The PDK used here is ASAP7 with modified .lib files: the timing, capacitance and power values were changed, while the .lef, .gds and wire RC files are unchanged. All results below are for the modified .lib, and differ from what the original PDK gives.

--- config.mk ---
export PLATFORM = asap7
export DESIGN_NAME = coreabc_ram_dp
export DESIGN_NICKNAME = d
export VERILOG_FILES = /design/src/rtl/coreabc_ram_dp.sv
export SDC_FILE = /design/constraint.sdc
export NUM_CORES = 2
export LEC_CHECK = 0
export ABC_AREA = 0
export BC_NLDM_LIB_FILES = /design/modified/asap7sc7p5t_AO_RVT_FF_nldm_211120.lib /design/modified/asap7sc7p5t_INVBUF_RVT_FF_nldm_220122.lib /design/modified/asap7sc7p5t_OA_RVT_FF_nldm_211120.lib /design/modified/asap7sc7p5t_SIMPLE_RVT_FF_nldm_211120.lib /design/modified/asap7sc7p5t_SEQ_RVT_FF_nldm_220123.lib
export BUFFER_PORTS_ARGS = -buffer_cell BUFx2_ASAP7_75t_R
export CORE_MARGIN = 0.75
export CORE_UTILIZATION = 65
export CORNER = BC
export CTS_BUF_LIST = BUFx8_ASAP7_75t_R
export DETAILED_ROUTE_END_ITERATION = 6
export PLACE_DENSITY_LB_ADDON = 0.12
export SLEW_MARGIN = 30
export SYNTH_ARGS = -nofsm -noshare
export SYNTH_HDL_FRONTEND = slang
export SYNTH_SLANG_ARGS = --single-unit
export TNS_END_PERCENT = 100
--- constraint.sdc ---
# times in ps, capacitances in fF
create_clock -name rwclk_i -period 361 [get_ports rwclk_i]
set_input_delay 54.15 -clock rwclk_i [delete_from_list [all_inputs] [get_ports rwclk_i]]
set_output_delay 54.15 -clock rwclk_i [all_outputs]
set_load 1 [all_outputs]
--- src/rtl/coreabc_ram_dp.sv ---
// Simple dual-port synchronous RAM: write-first bypass, 1- or 2-cycle read latency, power-on clear.
// Optional per-word parity storage and checking under COREABC_RAM_PARITY_EN.
module coreabc_ram_dp #(
  parameter int DWIDTH         = 8,
  parameter int AWIDTH         = 8,
  parameter int RDLAT          = 1,
  parameter int CLEAR_ON_RESET = 1
) (
  input  logic              rwclk_i,
  input  logic              reset_i,
  input  logic              wen_i,
  input  logic              ren_i,
  input  logic [AWIDTH-1:0] waddr_i,
  input  logic [AWIDTH-1:0] raddr_i,
  input  logic [DWIDTH-1:0] wd_i,
`ifdef COREABC_RAM_PARITY_EN
  input  logic              pinj_i,
  output logic              perr_o,
`endif
  output logic [DWIDTH-1:0] rd_o,
  output logic              rvalid_o,
  output logic              busy_o
);

`ifdef COREABC_RAM_PARITY_EN
  localparam int PW = 1;
`else
  localparam int PW = 0;
`endif
  localparam int AW    = DWIDTH + PW;
  localparam int DEPTH = 1 << AWIDTH;

  generate
    if (RDLAT != 1 && RDLAT != 2) begin : g_bad_rdlat
      $error("coreabc_ram_dp: RDLAT must be 1 or 2");
    end
  endgenerate

  typedef enum logic {S_CLEAR, S_RUN} state_e;

  typedef struct packed {
    logic              en;
    logic [AWIDTH-1:0] addr;
    logic [AW-1:0]     data;
  } wr_req_t;

  state_e                 state_q, state_d;
  logic [AWIDTH-1:0]      cnt_q, cnt_d;
  logic [AW-1:0]          mem_q [DEPTH];
  logic [AW-1:0]          wr_word, rd_word;
  wr_req_t                wr_req;
  logic                   rd_acc;
  logic [RDLAT:0]         vld_pipe;
  logic [RDLAT:1]         vld_q;
  logic [RDLAT:1][AW-1:0] dat_q;

`ifdef COREABC_RAM_PARITY_EN
  assign wr_word = {(^wd_i) ^ pinj_i, wd_i};
`else
  assign wr_word = wd_i;
`endif

  always_comb begin
    state_d = state_q;
    cnt_d   = cnt_q;
    if (state_q == S_CLEAR) begin
      cnt_d = cnt_q + 1'b1;
      if (cnt_q == {AWIDTH{1'b1}}) state_d = S_RUN;
    end
  end

  always_ff @(posedge rwclk_i) begin
    if (reset_i) begin
      state_q <= (CLEAR_ON_RESET != 0) ? S_CLEAR : S_RUN;
      cnt_q   <= '0;
    end else begin
      state_q <= state_d;
      cnt_q   <= cnt_d;
    end
  end

  assign busy_o = (state_q == S_CLEAR);

  // Clear sequencer owns the write port while busy; an all-zero word has even parity.
  always_comb begin
    wr_req = '0;
    if (!reset_i) begin
      if (busy_o) begin
        wr_req.en   = 1'b1;
        wr_req.addr = cnt_q;
      end else if (wen_i) begin
        wr_req.en   = 1'b1;
        wr_req.addr = waddr_i;
        wr_req.data = wr_word;
      end
    end
  end

  always_ff @(posedge rwclk_i) begin
    if (wr_req.en) mem_q[wr_req.addr] <= wr_req.data;
  end

  assign rd_acc   = !reset_i && !busy_o && ren_i;
  assign rd_word  = (wen_i && (waddr_i == raddr_i)) ? wr_word : mem_q[raddr_i];
  assign vld_pipe = {vld_q, rd_acc};

  // Data stages only advance on a valid beat so RD holds between reads.
  always_ff @(posedge rwclk_i) begin
    if (reset_i) begin
      vld_q <= '0;
      dat_q <= '0;
    end else begin
      vld_q <= vld_pipe[RDLAT-1:0];
      if (rd_acc) dat_q[1] <= rd_word;
      for (int k = 2; k <= RDLAT; k++)
        if (vld_pipe[k-1]) dat_q[k] <= dat_q[k-1];
    end
  end

  assign rd_o     = dat_q[RDLAT][DWIDTH-1:0];
  assign rvalid_o = vld_pipe[RDLAT];
`ifdef COREABC_RAM_PARITY_EN
  assign perr_o   = vld_pipe[RDLAT] & ((^dat_q[RDLAT][DWIDTH-1:0]) ^ dat_q[RDLAT][DWIDTH]);
`endif

endmodule

--- asap7_excerpts/config.mk ---
# Excerpt of asap7/config.mk
# A value set with ?= is a default, which the design's own settings replace.
export DONT_USE_CELLS          = *x1p*_ASAP7* *xp*_ASAP7*
export DONT_USE_CELLS          += SDF* ICG*
export IO_PLACER_H             ?= M4
export IO_PLACER_V             ?= M5
export PLACE_DENSITY ?= 0.60
export MIN_ROUTING_LAYER       ?= M2
export MIN_CLK_ROUTING_LAYER   ?= M4
export MAX_ROUTING_LAYER       ?= M7
--- asap7_excerpts/tech.lef ---
# Excerpt of asap7/lef/asap7_tech_1x_201209.lef
LAYER M1
  TYPE ROUTING ;
  DIRECTION VERTICAL ;
  PITCH 0.036 ;
  WIDTH 0.018 ;
END M1
LAYER M2
  TYPE ROUTING ;
  DIRECTION HORIZONTAL ;
  WIDTH 0.018 ;
  PITCH 0.045 0.036 ;
END M2
LAYER M3
  TYPE ROUTING ;
  DIRECTION VERTICAL ;
  PITCH 0.036 ;
  WIDTH 0.018 ;
END M3
LAYER M4
  TYPE ROUTING ;
  DIRECTION HORIZONTAL ;
  PITCH 0.048 ;
  WIDTH 0.024 ;
END M4
LAYER M5
  TYPE ROUTING ;
  DIRECTION VERTICAL ;
  PITCH 0.048 ;
  WIDTH 0.024 ;
END M5
LAYER M6
  TYPE ROUTING ;
  DIRECTION HORIZONTAL ;
  PITCH 0.064 ;
  WIDTH 0.032 ;
END M6
LAYER M7
  TYPE ROUTING ;
  DIRECTION VERTICAL ;
  PITCH 0.064 ;
  WIDTH 0.032 ;
  TYPE ROUTING ;
  DIRECTION VERTICAL ;
END M7
# Excerpt of asap7/lef/asap7sc7p5t_28_R_1x_220121a.lef
SITE asap7sc7p5t
  CLASS CORE ;
  SIZE 0.054 BY 0.270 ;
END asap7sc7p5t
--- asap7_excerpts/setRC.tcl ---
# Excerpt of asap7/setRC.tcl
# kohm/um and fF/um, for estimates until the routed wires are extracted.
set_layer_rc -layer M2 -resistance 4.62311E-02 -capacitance 1.84542E-01
set_layer_rc -layer M3 -resistance 3.63251E-02 -capacitance 1.53955E-01
set_layer_rc -layer M4 -resistance 2.03083E-02 -capacitance 1.89434E-01
set_layer_rc -layer M5 -resistance 1.93005E-02 -capacitance 1.71593E-01
set_layer_rc -layer M6 -resistance 1.18619E-02 -capacitance 1.76146E-01
set_layer_rc -layer M7 -resistance 1.25311E-02 -capacitance 1.47030E-01
set_wire_rc -signal -resistance 3.23151E-02 -capacitance 1.73323E-01
set_wire_rc -clock -resistance 5.13971E-02 -capacitance 1.44549E-01
--- asap7_excerpts/modified/cells.lib ---
/* Modified .lib (not the original ASAP7 values) */
/* Excerpt of the modified library that the flow read. It holds, for a selection of cell families,
   the type with the most instances after synthesis. Some cells of the worst setup path after
   synthesis are included. Some of that path's arcs have their delay table, with only the index
   points near the path's slews and loads. Further tables are examples, with their first few index
   points only. All files have the units and conditions of the first. Other cells, attributes and
   tables are omitted. */
/* /design/modified/asap7sc7p5t_AO_RVT_FF_nldm_211120.lib (modified) */
library (asap7sc7p5t_AO_RVT_FF_nldm_211120) {
  delay_model : table_lookup;
  capacitive_load_unit (1,ff);
  leakage_power_unit : "1pW";
  time_unit : "1ps";
  voltage_unit : "1V";
  nom_voltage : 0.77;
  lu_table_template (delay_template_7x7_x1) {
    variable_1 : input_net_transition;
    variable_2 : total_output_net_capacitance;
  }
  power_lut_template (power_template_7x7_x1) {
    variable_1 : input_transition_time;
    variable_2 : total_output_net_capacitance;
  }
  cell (AO21x1_ASAP7_75t_R) {
    area : 0.08748;
    leakage_power () {
      value : 44.2882;
    }
    pin (Y) {
      direction : output;
      function : "(A1 * A2) + (B)";
      max_capacitance : 46.08;
      timing () {
        related_pin : "A1";
        timing_sense : positive_unate;
        timing_type : combinational;
        cell_rise (delay_template_7x7_x1) {
          index_1 ("5, 10, 20");
          index_2 ("0.72, 1.44");
          values ( \
            "12.1824, 14.4298", \
            "13.0499, 15.3009", \
            "14.4861, 16.7783" \
          );
        }
      }
      internal_power () {
        related_pin : "B";
        when : "(!A1 * !A2)";
        rise_power (power_template_7x7_x1) {
          index_1 ("5, 10, 20");
          index_2 ("0.72, 1.44");
          values ( \
            "0.115844, 0.121293", \
            "0.110281, 0.114766", \
            "0.107024, 0.111089" \
          );
        }
      }
    }
    pin (A1) {
      direction : input;
      capacitance : 0.76881;
      rise_capacitance : 0.76881;
      fall_capacitance : 0.75838;
    }
    pin (A2) {
      direction : input;
      capacitance : 0.786375;
      rise_capacitance : 0.786375;
      fall_capacitance : 0.786161;
    }
    pin (B) {
      direction : input;
      capacitance : 0.786734;
      rise_capacitance : 0.777254;
      fall_capacitance : 0.786734;
    }
  }
}
/* /design/modified/asap7sc7p5t_INVBUF_RVT_FF_nldm_220122.lib (modified) */
library (asap7sc7p5t_INVBUF_RVT_FF_nldm_211120) {
  lu_table_template (delay_template_7x7_x1) {
    variable_1 : input_net_transition;
    variable_2 : total_output_net_capacitance;
  }
  cell (BUFx12f_ASAP7_75t_R) {
    area : 0.26244;
    pin (Y) {
      direction : output;
      function : "A";
      max_capacitance : 368.64;
      timing () {
        related_pin : "A";
        timing_sense : positive_unate;
        timing_type : combinational;
        cell_rise (delay_template_7x7_x1) {
          index_1 ("10, 20, 40");
          index_2 ("11.52, 23.04");
          values ( \
            "16.6599, 20.1933", \
            "19.4205, 22.9688", \
            "23.2058, 26.8139" \
          );
        }
      }
    }
    pin (A) {
      direction : input;
      capacitance : 2.62777;
      rise_capacitance : 2.62777;
      fall_capacitance : 2.62288;
    }
  }
  cell (BUFx2_ASAP7_75t_R) {
    area : 0.0729;
    leakage_power () {
      value : 72.1922;
    }
    pin (Y) {
      direction : output;
      function : "A";
      max_capacitance : 92.16;
    }
    pin (A) {
      direction : input;
      capacitance : 0.582812;
      rise_capacitance : 0.582812;
      fall_capacitance : 0.582473;
    }
  }
  cell (INVx1_ASAP7_75t_R) {
    area : 0.04374;
    leakage_power () {
      value : 14.3511;
    }
    pin (Y) {
      direction : output;
      function : "!A";
      max_capacitance : 46.08;
    }
    pin (A) {
      direction : input;
      capacitance : 0.861482;
      rise_capacitance : 0.861434;
      fall_capacitance : 0.861482;
    }
  }
  cell (INVx8_ASAP7_75t_R) {
    area : 0.1458;
    pin (Y) {
      direction : output;
      function : "!A";
      max_capacitance : 368.64;
      timing () {
        related_pin : "A";
        timing_sense : negative_unate;
        timing_type : combinational;
        cell_rise (delay_template_7x7_x1) {
          index_1 ("10, 20");
          index_2 ("5.76, 11.52");
          values ( \
            "6.08431, 8.16791", \
            "7.8907, 10.6204" \
          );
        }
      }
    }
    pin (A) {
      direction : input;
      capacitance : 6.45295;
      rise_capacitance : 6.45295;
      fall_capacitance : 6.44869;
    }
  }
}
/* /design/modified/asap7sc7p5t_OA_RVT_FF_nldm_211120.lib (modified) */
library (asap7sc7p5t_OA_RVT_FF_nldm_211120) {
  lu_table_template (delay_template_7x7_x1) {
    variable_1 : input_net_transition;
    variable_2 : total_output_net_capacitance;
  }
  cell (OA21x2_ASAP7_75t_R) {
    area : 0.10206;
    leakage_power () {
      value : 80.5072;
    }
    pin (Y) {
      direction : output;
      function : "(A1 * B) + (A2 * B)";
      max_capacitance : 92.16;
    }
    pin (A1) {
      direction : input;
      capacitance : 0.729661;
      rise_capacitance : 0.719942;
      fall_capacitance : 0.729661;
    }
    pin (A2) {
      direction : input;
      capacitance : 0.765218;
      rise_capacitance : 0.765218;
      fall_capacitance : 0.765137;
    }
    pin (B) {
      direction : input;
      capacitance : 0.750859;
      rise_capacitance : 0.750859;
      fall_capacitance : 0.742517;
    }
  }
  cell (OAI21x1_ASAP7_75t_R) {
    area : 0.11664;
    pin (Y) {
      direction : output;
      function : "(!A1 * !A2) + (!B)";
      max_capacitance : 46.08;
      timing () {
        related_pin : "A1";
        timing_sense : negative_unate;
        timing_type : combinational;
        cell_rise (delay_template_7x7_x1) {
          index_1 ("5, 10, 20");
          index_2 ("5.76, 11.52, 23.04");
          values ( \
            "18.9461, 32.3734, 59.2266", \
            "20.2864, 33.8239, 60.6546", \
            "23.3072, 36.6935, 63.4139" \
          );
        }
      }
    }
    pin (A1) {
      direction : input;
      capacitance : 1.46227;
      rise_capacitance : 1.46227;
      fall_capacitance : 1.44541;
    }
    pin (A2) {
      direction : input;
      capacitance : 1.27313;
      rise_capacitance : 1.27158;
      fall_capacitance : 1.27313;
    }
    pin (B) {
      direction : input;
      capacitance : 1.62709;
      rise_capacitance : 1.62636;
      fall_capacitance : 1.62709;
    }
  }
}
/* /design/modified/asap7sc7p5t_SIMPLE_RVT_FF_nldm_211120.lib (modified) */
library (asap7sc7p5t_SIMPLE_RVT_FF_nldm_250407) {
  lu_table_template (delay_template_7x7) {
    variable_1 : input_net_transition;
    variable_2 : total_output_net_capacitance;
  }
  power_lut_template (power_template_7x7) {
    variable_1 : input_transition_time;
    variable_2 : total_output_net_capacitance;
  }
  cell (AND2x2_ASAP7_75t_R) {
    area : 0.08748;
    cell_leakage_power : 47.5225;
    leakage_power () {
      value : 47.5225;
    }
    pin (Y) {
      direction : output;
      function : "(A * B)";
      max_capacitance : 92.16;
    }
    pin (A) {
      direction : input;
      capacitance : 0.74084;
      rise_capacitance : 0.74084;
      fall_capacitance : 0.726049;
    }
    pin (B) {
      direction : input;
      capacitance : 0.755884;
      rise_capacitance : 0.754742;
      fall_capacitance : 0.755884;
    }
  }
  cell (AND2x4_ASAP7_75t_R) {
    area : 0.1458;
    pin (Y) {
      direction : output;
      function : "(A * B)";
      max_capacitance : 184.32;
      timing () {
        related_pin : "A";
        timing_sense : positive_unate;
        timing_type : combinational;
        cell_rise (delay_template_7x7) {
          index_1 ("5, 10, 20");
          index_2 ("2.88, 5.76");
          values ( \
            "17.9821, 21.1552", \
            "19.2199, 22.3937", \
            "21.381, 24.5734" \
          );
        }
      }
    }
    pin (A) {
      direction : input;
      capacitance : 1.47806;
      rise_capacitance : 1.47806;
      fall_capacitance : 1.44844;
    }
    pin (B) {
      direction : input;
      capacitance : 1.42436;
      rise_capacitance : 1.42183;
      fall_capacitance : 1.42436;
    }
  }
  cell (NAND2x1_ASAP7_75t_R) {
    area : 0.08748;
    cell_leakage_power : 35.7812;
    leakage_power () {
      value : 35.7812;
    }
    pin (Y) {
      direction : output;
      function : "(!A) + (!B)";
      max_capacitance : 46.08;
      timing () {
        related_pin : "B";
        timing_sense : negative_unate;
        timing_type : combinational;
        cell_rise (delay_template_7x7) {
          index_1 ("10, 20, 40");
          index_2 ("0.72, 1.44");
          values ( \
            "7.17956, 9.12308", \
            "9.2425, 11.8128", \
            "12.2633, 15.6308" \
          );
        }
      }
      internal_power () {
        related_pin : "B";
        rise_power (power_template_7x7) {
          index_1 ("5, 10, 20");
          index_2 ("0.72, 1.44");
          values ( \
            "0.32633, 0.356784", \
            "0.297632, 0.324054", \
            "0.287487, 0.303293" \
          );
        }
      }
    }
    pin (A) {
      direction : input;
      capacitance : 1.17609;
      rise_capacitance : 1.17609;
      fall_capacitance : 1.13939;
    }
    pin (B) {
      direction : input;
      capacitance : 1.1778;
      rise_capacitance : 1.17604;
      fall_capacitance : 1.1778;
    }
  }
  cell (NOR2x1_ASAP7_75t_R) {
    area : 0.08748;
    cell_leakage_power : 17.8904;
    leakage_power () {
      value : 17.8904;
    }
    pin (Y) {
      direction : output;
      function : "(!A * !B)";
      max_capacitance : 46.08;
    }
    pin (A) {
      direction : input;
      capacitance : 1.53611;
      rise_capacitance : 1.48438;
      fall_capacitance : 1.53611;
    }
    pin (B) {
      direction : input;
      capacitance : 1.55691;
      rise_capacitance : 1.55691;
      fall_capacitance : 1.55414;
    }
  }
  cell (NOR2x2_ASAP7_75t_R) {
    area : 0.1458;
    pin (Y) {
      direction : output;
      function : "(!A * !B)";
      max_capacitance : 92.16;
      timing () {
        related_pin : "A";
        timing_sense : negative_unate;
        timing_type : combinational;
        cell_fall (delay_template_7x7) {
          index_1 ("5, 10, 20");
          index_2 ("1.44, 2.88");
          values ( \
            "7.48725, 9.43068", \
            "9.12239, 11.0857", \
            "11.5728, 14.0616" \
          );
        }
      }
    }
    pin (A) {
      direction : input;
      capacitance : 2.97272;
      rise_capacitance : 2.87468;
      fall_capacitance : 2.97272;
    }
    pin (B) {
      direction : input;
      capacitance : 3.13948;
      rise_capacitance : 3.13948;
      fall_capacitance : 3.13353;
    }
  }
  cell (OR2x2_ASAP7_75t_R) {
    area : 0.08748;
    cell_leakage_power : 43.7876;
    leakage_power () {
      value : 43.7876;
    }
    pin (Y) {
      direction : output;
      function : "(A) + (B)";
      max_capacitance : 92.16;
      timing () {
        related_pin : "A";
        timing_sense : positive_unate;
        timing_type : combinational;
        cell_rise (delay_template_7x7) {
          index_1 ("5, 10, 20");
          index_2 ("1.44, 2.88, 5.76");
          values ( \
            "16.8548, 19.634, 24.5335", \
            "18.6964, 21.4684, 26.377", \
            "22.1674, 24.9393, 29.8349" \
          );
        }
      }
    }
    pin (A) {
      direction : input;
      capacitance : 0.798025;
      rise_capacitance : 0.7805;
      fall_capacitance : 0.798025;
    }
    pin (B) {
      direction : input;
      capacitance : 0.795138;
      rise_capacitance : 0.795138;
      fall_capacitance : 0.794345;
    }
  }
  cell (XOR2x2_ASAP7_75t_R) {
    area : 0.16038;
    cell_leakage_power : 77.2828;
    leakage_power () {
      value : 77.2828;
    }
    pin (Y) {
      direction : output;
      function : "(A * !B) + (!A * B)";
      max_capacitance : 92.16;
      timing () {
        related_pin : "A";
        timing_sense : non_unate;
        timing_type : combinational;
        cell_rise (delay_template_7x7) {
          index_1 ("5, 10, 20");
          index_2 ("1.44, 2.88");
          values ( \
            "24.4097, 27.1416", \
            "25.9603, 28.6965", \
            "28.6569, 31.3954" \
          );
        }
      }
    }
    pin (A) {
      direction : input;
      capacitance : 1.05558;
      rise_capacitance : 0.973842;
      fall_capacitance : 1.05558;
    }
    pin (B) {
      direction : input;
      capacitance : 1.14664;
      rise_capacitance : 1.14664;
      fall_capacitance : 1.13971;
    }
  }
}
/* /design/modified/asap7sc7p5t_SEQ_RVT_FF_nldm_220123.lib (modified) */
library (asap7sc7p5t_SEQ_RVT_FF_nldm_220123) {
  lu_table_template (delay_template_7x7) {
    variable_1 : input_net_transition;
    variable_2 : total_output_net_capacitance;
  }
  power_lut_template (passive_power_template_7x1) {
    variable_1 : input_transition_time;
  }
  cell (DFFHQNx1_ASAP7_75t_R) {
    area : 0.2916;
    leakage_power () {
      value : 85.8979;
    }
    pin (QN) {
      direction : output;
      function : "IQN";
      max_capacitance : 46.08;
      timing () {
        related_pin : "CLK";
        timing_sense : non_unate;
        timing_type : rising_edge;
        cell_fall (delay_template_7x7) {
          index_1 ("5, 10");
          index_2 ("2.88, 5.76");
          values ( \
            "47.3847, 57.4851", \
            "49.1283, 59.2276" \
          );
        }
      }
    }
    pin (CLK) {
      direction : input;
      capacitance : 0.788235;
      rise_capacitance : 0.781348;
      fall_capacitance : 0.788235;
      internal_power () {
        when : "(!D * !QN)";
        fall_power (passive_power_template_7x1) {
          index_1 ("5, 10");
          values ( \
            "0.927021, 0.919538" \
          );
        }
      }
    }
    pin (D) {
      direction : input;
      capacitance : 0.938238;
      rise_capacitance : 0.938238;
      fall_capacitance : 0.935077;
    }
    ff (IQN,IQNN) {
      clocked_on : "CLK";
      next_state : "!D";
    }
  }
}
The following results are with the modified .lib, not the original.
-- Word level (Yosys, flattened, before mapping)
Memories as Yosys holds them, arrays and structs flattened. A register that Yosys moved wholly into a read port is not among the register bits.
Index checks and enable logic that the tools add are counted.
W data, S select, Z words.
- memory bits (writable): 2048
- register bits: 10
- memories kept: 1
- input bits: 28
- output and inout port bits: 10
- mux-type cells: 8
- reduce and logical (&&, ||, !) cells: 3
- bitwise logic cells: 1
- $add $sub $neg: 1
- equality and inequality tests: 1
- memory list (name ; depth ; width ; read ports ; clocked after memory_dff ; write ports ; RTL line ; source):
    mem_q ; 256 ; 8 ; 1 ; 1 ; 1 ; 49 ; logic [AW-1:0] mem_q [DEPTH];
- operators by type and width (operator ; number):
    $mux W17 ; 2
    $mux W9 ; 1
    $add A8 B1 Y8 const B ; 1
    $eq A8 B8 Y1 const B ; 1
    $mux W8 ; 1
    $mux W1 ; 4
    $logic_and A1 B1 Y1 ; 2
    $logic_not A1 Y1 ; 1
    $not A1 Y1 ; 1

-- Longest topological paths before layout
- word-level depth: 5
- depth in mapped cells: 13
- gate-level depth less buffers: 8

-- Worst setup path before layout
OpenSTA, ideal clock, no wires.
- kind: register to register
- start point: register state_q
- end point: memory mem_q[223][5] in the netlist's numbering
- stages on the path, launching flop included: 14
- data required time: 343.8 ps
- arrival: 305.4 ps
- path slack: 38.3 ps
- path through: DFFHQNx1 -> BUFx12f -> INVx8 -> BUFx12f -> NOR2x2 -> OAI21x1 -> AND2x4 -> AND2x4 -> BUFx12f -> BUFx12f -> NAND2x1 -> BUFx3 -> NAND2x1 -> OA21x2
- word-level cells in the longest chain between the ends: 4
- elaborated cells between the ends (all ways): 5
- classes of those cells: mux (5)
- RTL lines (item ; RTL line ; source):
    from (decl) ; 47 ; state_e state_q, state_d;
    from (signal assigned) ; 74 ; state_q <= (CLEAR_ON_RESET != 0) ? S_CLEAR : S_RUN;
    from (signal assigned) ; 77 ; state_q <= state_d;
    $mux W9 ; 88 ; if (busy_o) begin
    $mux W17 (*) ; 87 ; if (!reset_i) begin
    $mux W1 ; 100 ; if (wr_req.en) mem_q[wr_req.addr] <= wr_req.data;
    $mux W1 (implied by the code) ; 100 ;
    to (decl) ; 49 ;
Every way passes the cells marked *; elsewhere a longest branch is shown, timed or not.

-- Worst setup path in the final report
- start point: register state_q
- end point: memory mem_q[226][5] in the netlist's numbering
Same word-level chain as after synthesis.

-- Use of the excerpt's cells after synthesis
- instances and area (cell type ; number ; area of all instances (um^2)):
    DFFHQNx1 ; 2066 ; 602.446
    AO21x1 ; 1727 ; 151.078
    NAND2x1 ; 1418 ; 124.047
    NOR2x1 ; 1167 ; 102.089
    OA21x2 ; 928 ; 94.712
    BUFx2 ; 662 ; 48.260
    INVx1 ; 645 ; 28.212
    AND2x2 ; 205 ; 17.933
    OR2x2 ; 188 ; 16.446
    AND2x4 ; 160 ; 23.328
    OAI21x1 ; 54 ; 6.299
    BUFx12f ; 20 ; 5.249
    XOR2x2 ; 5 ; 0.802
    NOR2x2 ; 3 ; 0.437
    INVx8 ; 1 ; 0.146
    types not in the excerpt (31) ; 1705 ; 201.248
    total ; 10954 ; 1422.731

-- Cell delays on the worst setup path before layout
OpenSTA, ideal clock, no wires.
- kind: register to register
- clock arrival at the launching flip-flop: 0.0 ps
- arc by arc (cell type ; timing arc ; edges ; input slew (ps) ; load capacitance (fF) ; cell delay (ps)):
    DFFHQNx1 ; CLK -> QN ; rise -> fall ; 0.0 ; 3.62 ; 48.2
    BUFx12f ; A -> Y ; fall -> fall ; 32.2 ; 14.20 ; 24.2
    INVx8 ; A -> Y ; fall -> rise ; 12.6 ; 10.72 ; 8.5
    BUFx12f ; A -> Y ; rise -> rise ; 10.8 ; 12.75 ; 17.3
    NOR2x2 ; A -> Y ; rise -> fall ; 12.3 ; 1.45 ; 9.7
    OAI21x1 ; A1 -> Y ; fall -> rise ; 11.2 ; 11.23 ; 33.5
    AND2x4 ; B -> Y ; rise -> rise ; 64.0 ; 5.06 ; 33.0
    AND2x4 ; A -> Y ; rise -> rise ; 16.3 ; 2.63 ; 20.3
    BUFx12f ; A -> Y ; rise -> rise ; 11.5 ; 15.42 ; 18.3
    BUFx12f ; A -> Y ; rise -> rise ; 14.0 ; 12.00 ; 17.9
    NAND2x1 ; B -> Y ; rise -> fall ; 11.9 ; 7.77 ; 19.8
    BUFx3 ; A -> Y ; fall -> fall ; 35.8 ; 8.44 ; 30.0
    NAND2x1 ; B -> Y ; fall -> rise ; 19.6 ; 0.75 ; 9.3
    OA21x2 ; B -> Y ; rise -> rise ; 12.8 ; 0.94 ; 15.4
- arrival: 305.4 ps
- data required time: 343.8 ps
- path slack: 38.3 ps

The following results are with the modified .lib, not the original.
==> results.ini <==
[yosys]
count_of_state_elements_after_synthesis=2066
mean_instance_size_in_the_synthesized_netlist_um2=0.130
synth_top_area_cells=DFFHQNx1_ASAP7_75t_R (42%), AO21x1_ASAP7_75t_R (11%), NAND2x1_ASAP7_75t_R (8.7%), NOR2x1_ASAP7_75t_R (7.2%), OA21x2_ASAP7_75t_R (6.7%)
synth_async_sr_flop_share_pct=0
post_synth_instance_area_mm2=0.00142
synth_largest_type_area_fraction_pct=42.3
synth_warnings=1
post-synth-top-area-cell=DFFHQNx1_ASAP7_75t_R
post_synth_inst_count=10954
synthDistinctLibCells=46
synthesis.nets=10982
synth_seq_area_share_pct=42.3
ys_dominant_reg_cell=DFFHQNx1_ASAP7_75t_R

[cells_and_area]
final_cell_count_no_fill=11720
cell_area_after_layout_mm2=0.00151
num_antenna_cells=0
num-nets-final=11115
area_growth_from_synthesis_to_layout_pct=5.94
drive_above_1_share_pct=31.2
utilization_pct=69.0

[timing]
slew-limit-headroom_pct=50.8
grt_setup_unrepaired=yes
finalHoldViolCount=0
post-route-min-period_ps=357
clock-skew-final_ps=10.4
finalSetupViolations=0
final_report_max_slew_violation_count=0
max_freq_mhz=2800
tightest_slew_ps=157
min_period_over_period_pct=99.0
final.hold.worst_slack_ps=13.8

[grt]
overflow=0
gr-usage-all-layers_pct=18.0
first_global_vias=87561
grt_pass1_wl_mm=52.2
grt_max_degree=101

[critical_path]
library_cell_contributing_the_largest_single_delay_on_the_critical_path=DFFHQNx2_ASAP7_75t_R
worst_ep_arrival_time_ps=459
worstPathCellList=BUFx3 -> AND2x2 -> OAI21x1 -> NOR2x1 -> AND2x2 -> BUFx6f -> AND2x4 -> NOR2x1 -> AO21x1
critical-path-max-stage-delay_ps=67
crit_path_class=flop to flop
timing.critical_path.to_type=flop
cp.required_ps=462
timing.critical_path.from_type=flop
critPathMaxFanout=16

[placed_design]
numPlacedInstances=11189
post_dp_area_mm2=0.00144
numPortBuffers=37
dpl.hpwl_mm=24.7
gpl.final_weighted_congestion=0.629

[die]
core-area_mm2=0.00218
row_count=173
floorplan.initialDensity_pct=65.1
floorplan.die_area_mm2=0.00233
num_io_pins=38
die_width_um=48.3
chipHeight_um=48.3

[clock_tree]
worst_skew_pair.late_latency_ps=117
htreeDepth=5
clock_tree.root_cell=BUFx8_ASAP7_75t_R
longest_clk_path_bufs=4
tritoncts=done
tritoncts.num_buffers=309
cts.reportedPaths.clkPinSlew_ps=13
cts_num_sinks=2066

[route]
detail-route-antenna-nets=0
route.vias.total=101377
wire_per_inst_um=3.07
first_iter_violations=2625
remaining_drc_errors=0
routed_wirelength_mm=36.0
detailedRoute.firstPassIterationCount=5
routed_via_density=8.65

[worst_hold_path]
min-delay-path-class=input port to flop

[job]
drv.max_cap_violation_count=0

[power]
finalPower_mw=23.3
ir_worst_vdd_uv=6980
cellLeakagePower_nw=623
powerDensity_mw_per_mm2=15500

[status]
outcome=finished, final reports clean

stage by stage:
stage               worst slack (ps)  TNS [ps]
floorplan                       38.3         0
global placement               -16.9     -84.4
detailed placement             -16.9     -86.2
CTS                             2.36         0
global route                  -0.497    -0.497
finish                          3.68         0
registers in the layout (all words and copies together) (netlist names):
name / flops
cnt_q: 8
mem_q: 2048
rd_o: 8
rvalid_o: 1
state_q: 1
cell usage after synthesis (31+ instances only):
| cell | n |
|---|---|
| DFFHQNx1_ASAP7_75t_R | 2066 |
| OA33x2_ASAP7_75t_R | 41 |
| AND3x1_ASAP7_75t_R | 94 |
| NAND2x1_ASAP7_75t_R | 1418 |
| NOR2x1_ASAP7_75t_R | 1167 |
| BUFx3_ASAP7_75t_R | 235 |
| AND2x4_ASAP7_75t_R | 160 |
| AO221x1_ASAP7_75t_R | 36 |
| BUFx6f_ASAP7_75t_R | 51 |
| OR4x1_ASAP7_75t_R | 169 |
| OR2x2_ASAP7_75t_R | 188 |
| OAI21x1_ASAP7_75t_R | 54 |
| AOI21x1_ASAP7_75t_R | 31 |
| AND2x2_ASAP7_75t_R | 205 |
| AO21x1_ASAP7_75t_R | 1727 |
| INVx1_ASAP7_75t_R | 645 |
| OA21x2_ASAP7_75t_R | 928 |
| BUFx2_ASAP7_75t_R | 662 |
| AOI211x1_ASAP7_75t_R | 136 |
| OA211x2_ASAP7_75t_R | 744 |
final timing paths:
path	startpoint	end	depth (start not counted)	slack [ps]
worst max register to register	state_q	mem_q[226][5]	9	4
worst max-delay path	state_q	mem_q[226][5]	9	4
worst min-delay path	wd_i[6]	mem_q[231][6]	4	14
worst min register to register	mem_q[241][1]	mem_q[241][1]	2	49
routing by layer:
layer,share of wire [%],wire length [µm],track usage [%]
M6,0.092,33,0.0850
M4,15,5460,5.20
M3,48,17300,36.5
M5,2.6,938,3.24
M7,0.033,12,0.0521
M2,34,12200,42.8
repair_timing:
item / in CTS / in global routing
hold buffers: 17 / 0
gates resized for setup: 0 / 13
setup buffers: 0 / 2
setup endpoints to repair: 0 / 554
endpoints found under the hold margin: 44 / 0
report_power, final:
group | total [mW] | switching (mW) | internal (mW)
Sequential | 11.2 | 0.0558 | 11.1
Combinational | 1.55 | 0.782 | 0.766
Clock | 10.6 | 4.28 | 6.33
Total | 23.3 | 5.12 | 18.2
kinds of logic after synthesis:
group	Yosys count	synth area share [%]
AO/OA/AOI/OAI	3787	27.5
AND/OR/NAND/NOR	3453	22.1
XOR/XNOR	8	0.0902
flip-flops	2066	42.3
buffers and inverters	1640	7.93
area by class of cell:
| cell class | instances | area (µm²) |
|---|---|---|
| clock inverter | 195 | 9.21 |
| clock buffer | 316 | 55.3 |
| multi-input combinational | 7249 | 709 |
| timing repair buffer | 813 | 89.9 |
| tap | 433 | 12.6 |
| fill | 10936 | 677 |
| sequential | 2066 | 602 |
| inverter | 648 | 28.6 |
cell usage in the layout (no fill, tap or decap), types with 50 or more instances in the layout:
master                   n
AND2x2_ASAP7_75t_R     192
AND2x4_ASAP7_75t_R     158
AND3x1_ASAP7_75t_R      94
AO21x1_ASAP7_75t_R    1727
AOI211x1_ASAP7_75t_R   136
BUFx2_ASAP7_75t_R       50
BUFx3_ASAP7_75t_R      444
BUFx6f_ASAP7_75t_R     313
BUFx8_ASAP7_75t_R      318
DFFHQNx1_ASAP7_75t_R  2065
INVx1_ASAP7_75t_R      791
NAND2x1_ASAP7_75t_R   1416
NOR2x1_ASAP7_75t_R    1165
OA211x2_ASAP7_75t_R    744
OA21x2_ASAP7_75t_R     928
OAI21x1_ASAP7_75t_R     54
OR2x2_ASAP7_75t_R      188
OR4x1_ASAP7_75t_R      169
worst max-delay path, delay by kind of cell (launching register included):
kind                   cells  cell delay (ps)
AND/OR/NAND/NOR            5              160
flip-flops                 1               67
buffers and inverters      2               51
AO/OA/AOI/OAI              2               39
(Power assumes the default switching activity.)
